`config.mk`:
```
export PLATFORM = asap7
export DESIGN_NAME = resource_pool_lock_manager
export DESIGN_NICKNAME = d
export VERILOG_FILES = /design/src/rtl/resource_pool_lock_manager_pkg.sv /design/src/rtl/resource_pool_lock_manager_oldest_rank_allocator.sv /design/src/rtl/resource_pool_lock_manager.sv
export SDC_FILE = /design/constraint.sdc
export NUM_CORES = 2
export LEC_CHECK = 0
export BUFFER_PORTS_ARGS = -buffer_cell BUFx2_ASAP7_75t_R
export CORE_ASPECT_RATIO = 1.5
export CORE_MARGIN = 1
export CORE_UTILIZATION = 45
export CORNER = BC
export DETAILED_ROUTE_END_ITERATION = 6
export MAX_ROUTING_LAYER = M5
export PLACE_DENSITY_LB_ADDON = 0.2
export SLEW_MARGIN = 20
export SYNTH_ARGS = -nofsm -noshare
export SYNTH_HDL_FRONTEND = slang
export SYNTH_SLANG_ARGS = --single-unit
```
`constraint.sdc`:
```
# times in ps, capacitances in fF
create_clock -name clk -period 910 [get_ports clk]
set_input_delay 45.5 -clock clk [delete_from_list [all_inputs] [get_ports clk]]
set_output_delay 45.5 -clock clk [all_outputs]
set_load 5 [all_outputs]
```
`src/rtl/resource_pool_lock_manager_pkg.sv`:
```
// Types and helpers shared by the pool lock manager and the issue controller.
// Request ports carry {valid, id} packed with valid as the MSB, laid out like rpl_req_t.
package resource_pool_lock_manager_pkg;

    localparam logic [1:0] PORT_IDLE = 2'd0;
    localparam logic [1:0] PORT_WAIT = 2'd1;
    localparam logic [1:0] PORT_HELD = 2'd2;

    localparam logic [0:0] UNIT_FREE = 1'b0;
    localparam logic [0:0] UNIT_HELD = 1'b1;

    typedef enum logic [1:0] {
        P_IDLE = PORT_IDLE,
        P_WAIT = PORT_WAIT,
        P_HELD = PORT_HELD
    } lock_port_state_e;

    typedef enum logic [0:0] {
        U_FREE = UNIT_FREE,
        U_HELD = UNIT_HELD
    } lock_unit_state_e;

    localparam int RPL_ID_WIDTH = 16;

    typedef struct packed {
        logic                    valid;
        logic [RPL_ID_WIDTH-1:0] id;
    } rpl_req_t;

    // a is older than b when (a - b) is negative in a width-bit wrapping space.
    // Callers zero-extend both IDs to 32 bits; bit width-1 of the 32-bit
    // difference equals the sign bit of the width-bit difference.
    function automatic logic id_older(input logic [31:0] a,
                                      input logic [31:0] b,
                                      input int unsigned width);
        logic [31:0] diff;
        logic [31:0] shifted;
        diff    = a - b;
        shifted = diff >> (width - 1);
        return shifted[0];
    endfunction

endpackage

```
`src/rtl/resource_pool_lock_manager_oldest_rank_allocator.sv`:
```
// Combinational oldest-first allocator: ranks pending ports by wrap-aware age and
// maps rank k onto the k-th lowest-indexed free unit.
module oldest_rank_allocator
    import resource_pool_lock_manager_pkg::*;
#(
    parameter int NUM_PORTS = 8,
    parameter int NUM_UNITS = 8,
    parameter int ID_WIDTH  = 16,
    parameter int UNIT_W    = (NUM_UNITS > 1) ? $clog2(NUM_UNITS) : 1
) (
    input  logic [NUM_PORTS-1:0]               pending,
    input  logic [NUM_PORTS-1:0][ID_WIDTH-1:0] ids,
    input  logic [NUM_UNITS-1:0]               free_mask,
    output logic [NUM_PORTS-1:0]               alloc,
    output logic [NUM_PORTS-1:0][UNIT_W-1:0]   alloc_unit
);

    localparam int CNT_W = $clog2(NUM_PORTS + NUM_UNITS + 1);

    logic [CNT_W-1:0]                 free_idx [NUM_UNITS];
    logic [NUM_PORTS-1:0]             cand;
    logic [NUM_PORTS-1:0][UNIT_W-1:0] target;

    always_comb begin
        logic [CNT_W-1:0] cnt;
        cnt = '0;
        for (int u = 0; u < NUM_UNITS; u++) begin
            free_idx[u] = cnt;
            cnt         = cnt + CNT_W'(free_mask[u]);
        end
    end

    genvar gi;
    generate
        for (gi = 0; gi < NUM_PORTS; gi++) begin : g_port
            logic [CNT_W-1:0]  rank_val;
            logic              hit;
            logic [UNIT_W-1:0] sel;
            logic              clash;

            always_comb begin
                rank_val = '0;
                for (int q = 0; q < NUM_PORTS; q++) begin
                    if (pending[q] && q != gi) begin
                        if (id_older(32'(ids[q]), 32'(ids[gi]), ID_WIDTH) ||
                            (ids[q] == ids[gi] && q < gi)) begin
                            rank_val = rank_val + CNT_W'(1);
                        end
                    end
                end
            end

            // A rank at or beyond the free count finds no matching unit and stays pending.
            always_comb begin
                hit = 1'b0;
                sel = '0;
                for (int u = 0; u < NUM_UNITS; u++) begin
                    if (free_mask[u] && free_idx[u] == rank_val) begin
                        hit = 1'b1;
                        sel = UNIT_W'(u);
                    end
                end
            end

            // Wrap-aware age is not transitive when IDs span more than half the
            // space; this guard keeps a unit from ever going to two ports at once.
            always_comb begin
                clash = 1'b0;
                for (int q = 0; q < gi; q++) begin
                    if (cand[q] && target[q] == sel) begin
                        clash = 1'b1;
                    end
                end
            end

            assign cand[gi]       = pending[gi] && hit;
            assign target[gi]     = sel;
            assign alloc[gi]      = cand[gi] && !clash;
            assign alloc_unit[gi] = sel;
        end
    endgenerate

endmodule

```
`src/rtl/resource_pool_lock_manager.sv`:
```
// Lease manager for a pool of identical units: per-port and per-unit state
// registers around the oldest-first allocator; all outputs decode registered state.
module resource_pool_lock_manager
    import resource_pool_lock_manager_pkg::*;
#(
    parameter int NUM_PORTS = 8,
    parameter int NUM_UNITS = 8,
    parameter int ID_WIDTH  = 16,
    parameter int UNIT_W    = (NUM_UNITS > 1) ? $clog2(NUM_UNITS) : 1,
    parameter int PORT_W    = (NUM_PORTS > 1) ? $clog2(NUM_PORTS) : 1
) (
    input  logic                               clk,
    input  logic                               reset,
    input  logic                               rollback,
    input  logic [NUM_PORTS-1:0][ID_WIDTH:0]   rpl_req,
    output logic [NUM_PORTS-1:0]               grant,
    output logic [NUM_PORTS-1:0][UNIT_W-1:0]   grant_unit,
    output logic [NUM_UNITS-1:0]               unit_busy,
    output logic [NUM_UNITS-1:0][PORT_W-1:0]   unit_owner
);

    logic [NUM_PORTS-1:0]               req_valid;
    logic [NUM_PORTS-1:0][ID_WIDTH-1:0] req_id;
    logic [NUM_PORTS-1:0]               release_port;
    logic [NUM_PORTS-1:0]               pending;
    logic [NUM_UNITS-1:0]               free_mask;
    logic [NUM_PORTS-1:0]               alloc;
    logic [NUM_PORTS-1:0][UNIT_W-1:0]   alloc_unit;

    oldest_rank_allocator #(
        .NUM_PORTS (NUM_PORTS),
        .NUM_UNITS (NUM_UNITS),
        .ID_WIDTH  (ID_WIDTH),
        .UNIT_W    (UNIT_W)
    ) u_alloc (
        .pending    (pending),
        .ids        (req_id),
        .free_mask  (free_mask),
        .alloc      (alloc),
        .alloc_unit (alloc_unit)
    );

    genvar gi;
    generate
        for (gi = 0; gi < NUM_PORTS; gi++) begin : g_port
            lock_port_state_e  state_reg;
            lock_port_state_e  state_next;
            logic [ID_WIDTH-1:0] id_reg;
            logic [UNIT_W-1:0] unit_reg;
            logic              held;

            assign req_valid[gi] = rpl_req[gi][ID_WIDTH];
            assign req_id[gi]    = rpl_req[gi][ID_WIDTH-1:0];
            assign held          = (state_reg == P_HELD);

            // A port that releases this cycle competes again only from the next
            // cycle, so an ID change always shows one cycle of grant low.
            assign release_port[gi] = held && (!req_valid[gi] || req_id[gi] != id_reg);
            assign pending[gi]      = req_valid[gi] && !held;

            always_comb begin
                state_next = P_IDLE;
                if (alloc[gi]) begin
                    state_next = P_HELD;
                end else if (held && !release_port[gi]) begin
                    state_next = P_HELD;
                end else if (req_valid[gi]) begin
                    state_next = P_WAIT;
                end
            end

            always_ff @(posedge clk) begin
                if (reset || rollback) begin
                    state_reg <= P_IDLE;
                    id_reg    <= '0;
                    unit_reg  <= '0;
                end else begin
                    state_reg <= state_next;
                    if (alloc[gi]) begin
                        id_reg   <= req_id[gi];
                        unit_reg <= alloc_unit[gi];
                    end
                end
            end

            assign grant[gi]      = held;
            assign grant_unit[gi] = held ? unit_reg : '0;
        end

        for (gi = 0; gi < NUM_UNITS; gi++) begin : g_unit
            lock_unit_state_e  state_reg;
            logic [PORT_W-1:0] owner_reg;
            logic              take;
            logic [PORT_W-1:0] taker;
            logic              busy;
            logic              releasing;

            always_comb begin
                take  = 1'b0;
                taker = '0;
                for (int p = 0; p < NUM_PORTS; p++) begin
                    if (alloc[p] && alloc_unit[p] == UNIT_W'(gi)) begin
                        take  = 1'b1;
                        taker = PORT_W'(p);
                    end
                end
            end

            assign busy           = (state_reg == U_HELD);
            assign releasing      = busy && release_port[owner_reg];
            assign free_mask[gi]  = !busy || releasing;

            // A grant on a unit released this same cycle wins over the release.
            always_ff @(posedge clk) begin
                if (reset || rollback) begin
                    state_reg <= U_FREE;
                    owner_reg <= '0;
                end else if (take) begin
                    state_reg <= U_HELD;
                    owner_reg <= taker;
                end else if (releasing) begin
                    state_reg <= U_FREE;
                end
            end

            assign unit_busy[gi]  = busy;
            assign unit_owner[gi] = busy ? owner_reg : '0;
        end
    endgenerate

endmodule

```
==> flow_metrics.py <==
metrics = {
    "run": {
        "maxCapViolCount": 0,
    },
    "global_route": {
        "grt_max_degree": 65,
        "grt_usage_pct": 26.76,
        "grt.overflow.total": 0,
        "grt_pass1_vias": 44450,
        "grt_pass1_wl_um": 33460,
    },
    "detailed_routing": {
        "routed-via-count": 53890,
        "via_per_inst": 9.780,
        "route.detailed.wl_per_inst_um": 4.612,
        "drc": 0,
        "ant_nets": 0,
        "routed_wirelength_um": 25410,
        "drtIter0Drc": 1213,
        "first_pass_iters": 6,
    },
    "logic_synthesis": {
        "synth_cell_types": 53,
        "synth_top_cell_area_share_pct": 15.46,
        "synth_area_leaders": "XNOR2x2 (15%), DFFHQNx1 (10%), OA211x2 (6.7%), NAND2x1 (6.2%), BUFx2 (4.9%)",
        "syn_nets": 4967,
        "yosysWarnings": 1,
        "synth_most_common_cell": "XNOR2x2",
        "synth_common_cells": "XNOR2x2 (554), NAND2x1 (409), BUFx2 (387)",
        "synth_area_um2": 574.6,
        "synth_ff_type": "DFFHQNx1",
        "avgSynthCellArea_um2": 0.1194,
        "async_reset_ff_share_pct": 0,
        "ys_seq_elements": 200,
        "synthesis.instances": 4814,
        "ys_seq_area_share_pct": 10.15,
        "yosys.area.top_type": "XNOR2x2",
    },
    "placed_design": {
        "place_area_um2": 611.1,
        "gp_congestion": 0.8627,
        "dpl.cell_count": 5441,
        "numPortBuffers": 202,
        "place_hpwl_um": 20980,
    },
    "clock_network": {
        "cts_resized": 0,
        "clk_latency_ps": 81,
        "tritoncts": "done",
        "clk_pin_slew_ps": 16,
        "h-tree-depth": 4,
        "cts_buffer_depth": 2,
        "cts_root_buf": "BUFx16f",
        "numCtsBuffers": 17,
        "cts.sink_count": 200,
    },
    "power_and_ir_drop": {
        "p_leak_nw": 447.7,
        "ir_drop_mv": 8.344,
        "power_density_mw_per_mm2": 13180,
    },
    "timing": {
        "grt_setup_unrepaired": "false",
        "setup_viol": 0,
        "skew_ps": 30.70,
        "period_share_pct": 96.12,
        "max_slew_margin_pct": 35.57,
        "clock.fmax_ghz": 1.143,
        "period_minus_slack_ps": 874.7,
        "tightest_slew_ps": 206.2,
        "drv_slew": 0,
        "final_hold_viol_count": 0,
    },
    "finish": {
        "fill_cells": 6927,
        "multiInputGateArea_um2": 472.6,
        "largest_reg_flops": 128,
        "syn_to_final_growth_pct": 8.978,
        "stdcell_count": 5510,
        "layout-drive-gt1-share_pct": 49.93,
        "regArea_um2": 58.32,
        "insertedDiodeCount": 0,
        "final_area_um2": 626.2,
        "nets": 5247,
    },
    "floorplanning": {
        "die_h_um": 45.76,
        "io_pins": 203,
        "rows": 161,
        "die_width_um": 31.18,
        "dieArea_mm2": 0.001427,
        "start_util_pct": 45.41,
        "core_mm2": 0.001265,
    },
    "setup_path": {
        "end_kind": "flip-flop",
        "worst_ep_arrival_time_ps": 933,
        "cp_slowest_cell": "FAx1",
        "critical_path.max_fanout": 8,
        "start_kind": "flip-flop",
        "slowest_delay_ps": 54,
        "required_ps": 968,
        "critical_path_class": "reg2reg",
    },
    "worst_hold_path": {
        "hp-class": "in2reg",
    },
    "run_status": {
        "status": "complete, no violations",
    },
}
[placed cells by master (no fill, tap or decap), types with 52 or more instances in the layout]
cell type,netlist,routed
AO22x1,102,102
XOR2x2,92,92
AOI21x1,57,57
OR4x1,116,116
DFFHQNx1,200,200
BUFx2,387,234
BUFx3,33,404
BUFx6f,10,52
OR2x2,63,63
AND4x1,105,105
AO21x1,292,292
OAI21x1,69,69
OA21x2,110,110
AO221x1,86,86
XNOR2x2,554,554
AND3x1,130,130
MAJx2,167,167
INVx1,245,245
NOR2x1,195,194
OA211x2,330,330
NAND2x1,409,409
AND2x2,315,315
OR3x1,178,178
[cell families (layout without fill, tap and decap cells)]
kind of cell | Yosys count | in the layout | share of synthesized area, %
AOI/OAI and AO/OA | 1422 | 1422 | 32.05
xor gates and xnor gates | 666 | 666 | 18.64
adders and majority gates | 181 | 181 | 4.311
buffers and inverters | 682 | 975 | 7.602
DFF | 200 | 200 | 10.15
and+or+nand+nor | 1663 | 1663 | 27.24
[worst max-delay path, delay by kind of cell, from the launching register on]
kind / cells / cell delay [ps]
and+or+nand+nor: 9 / 296
AOI/OAI and AO/OA: 10 / 260
DFF: 1 / 44
xor gates and xnor gates: 3 / 90
adders and majority gates: 1 / 54
buffers and inverters: 5 / 93
[path summary, 6_finish.rpt]
kind	slack [ps]	depth (start not counted)	start	end
min reg2reg	52	2	g_port[2].unit_reg[2]	g_port[2].unit_reg[2]
max	35	28	g_port[7].id_reg[14]	g_unit[6].owner_reg[2]
min	9	3	rpl_req[67]	g_port[3].state_reg[0]
max reg2reg	35	28	g_port[7].id_reg[14]	g_unit[6].owner_reg[2]
[report_power, final]
part | switching, W | internal [W] | total [W] | leakage [nW]
clock | 0.000196 | 0.000281 | 0.000478 | 10.0
sequential | 0.000119 | 0.000562 | 0.000681 | 32.8
combinational | 0.00375 | 0.00334 | 0.00709 | 405
total | 0.00406 | 0.00419 | 0.00825 | 448
[per-stage QoR]
stage               setup TNS [ps]  utilization [%]  hold WS [ps]  power, W  setup slack, ps
floorplan                        0                -         44.96  0.006307            40.32
global placement             -2035            48.30         51.17  0.007590           -36.90
detailed placement           -2312            48.30         51.05  0.007611           -40.11
CTS                              0            49.44       0.05450  0.008105            17.50
global route                     0            49.49         6.448  0.008364            21.73
finish                           0            49.49         8.832  0.008251            35.30
[per-layer routing]
metal  track usage [%]  routed length (µm)  up-vias
M6                   -                   0        0
M7                   -                   0        -
M4               3.813                2567      976
M1                   -                   -    18030
M3               44.49               12740     4804
M2               36.67                6992    30080
M5               15.19                3107        0
[timing repair]
item	4_1_cts	5_1_grt
setup buffers	0	4
endpoints found under the hold margin	24	0
endpoints found under the setup margin	0	2
hold buffers	32	0
[area by class of cell]
| class | count | share of cell area [%] |
|---|---|---|
| clock buffers | 18 | 1.206 |
| clock inverters | 14 | 0.7148 |
| inverters | 252 | 1.777 |
| multi-input cells | 3932 | 75.48 |
| flip-flops and latches | 200 | 9.314 |
| well taps | 403 | 1.877 |
| repair buffers | 691 | 9.630 |
(Power assumes the default switching activity.)
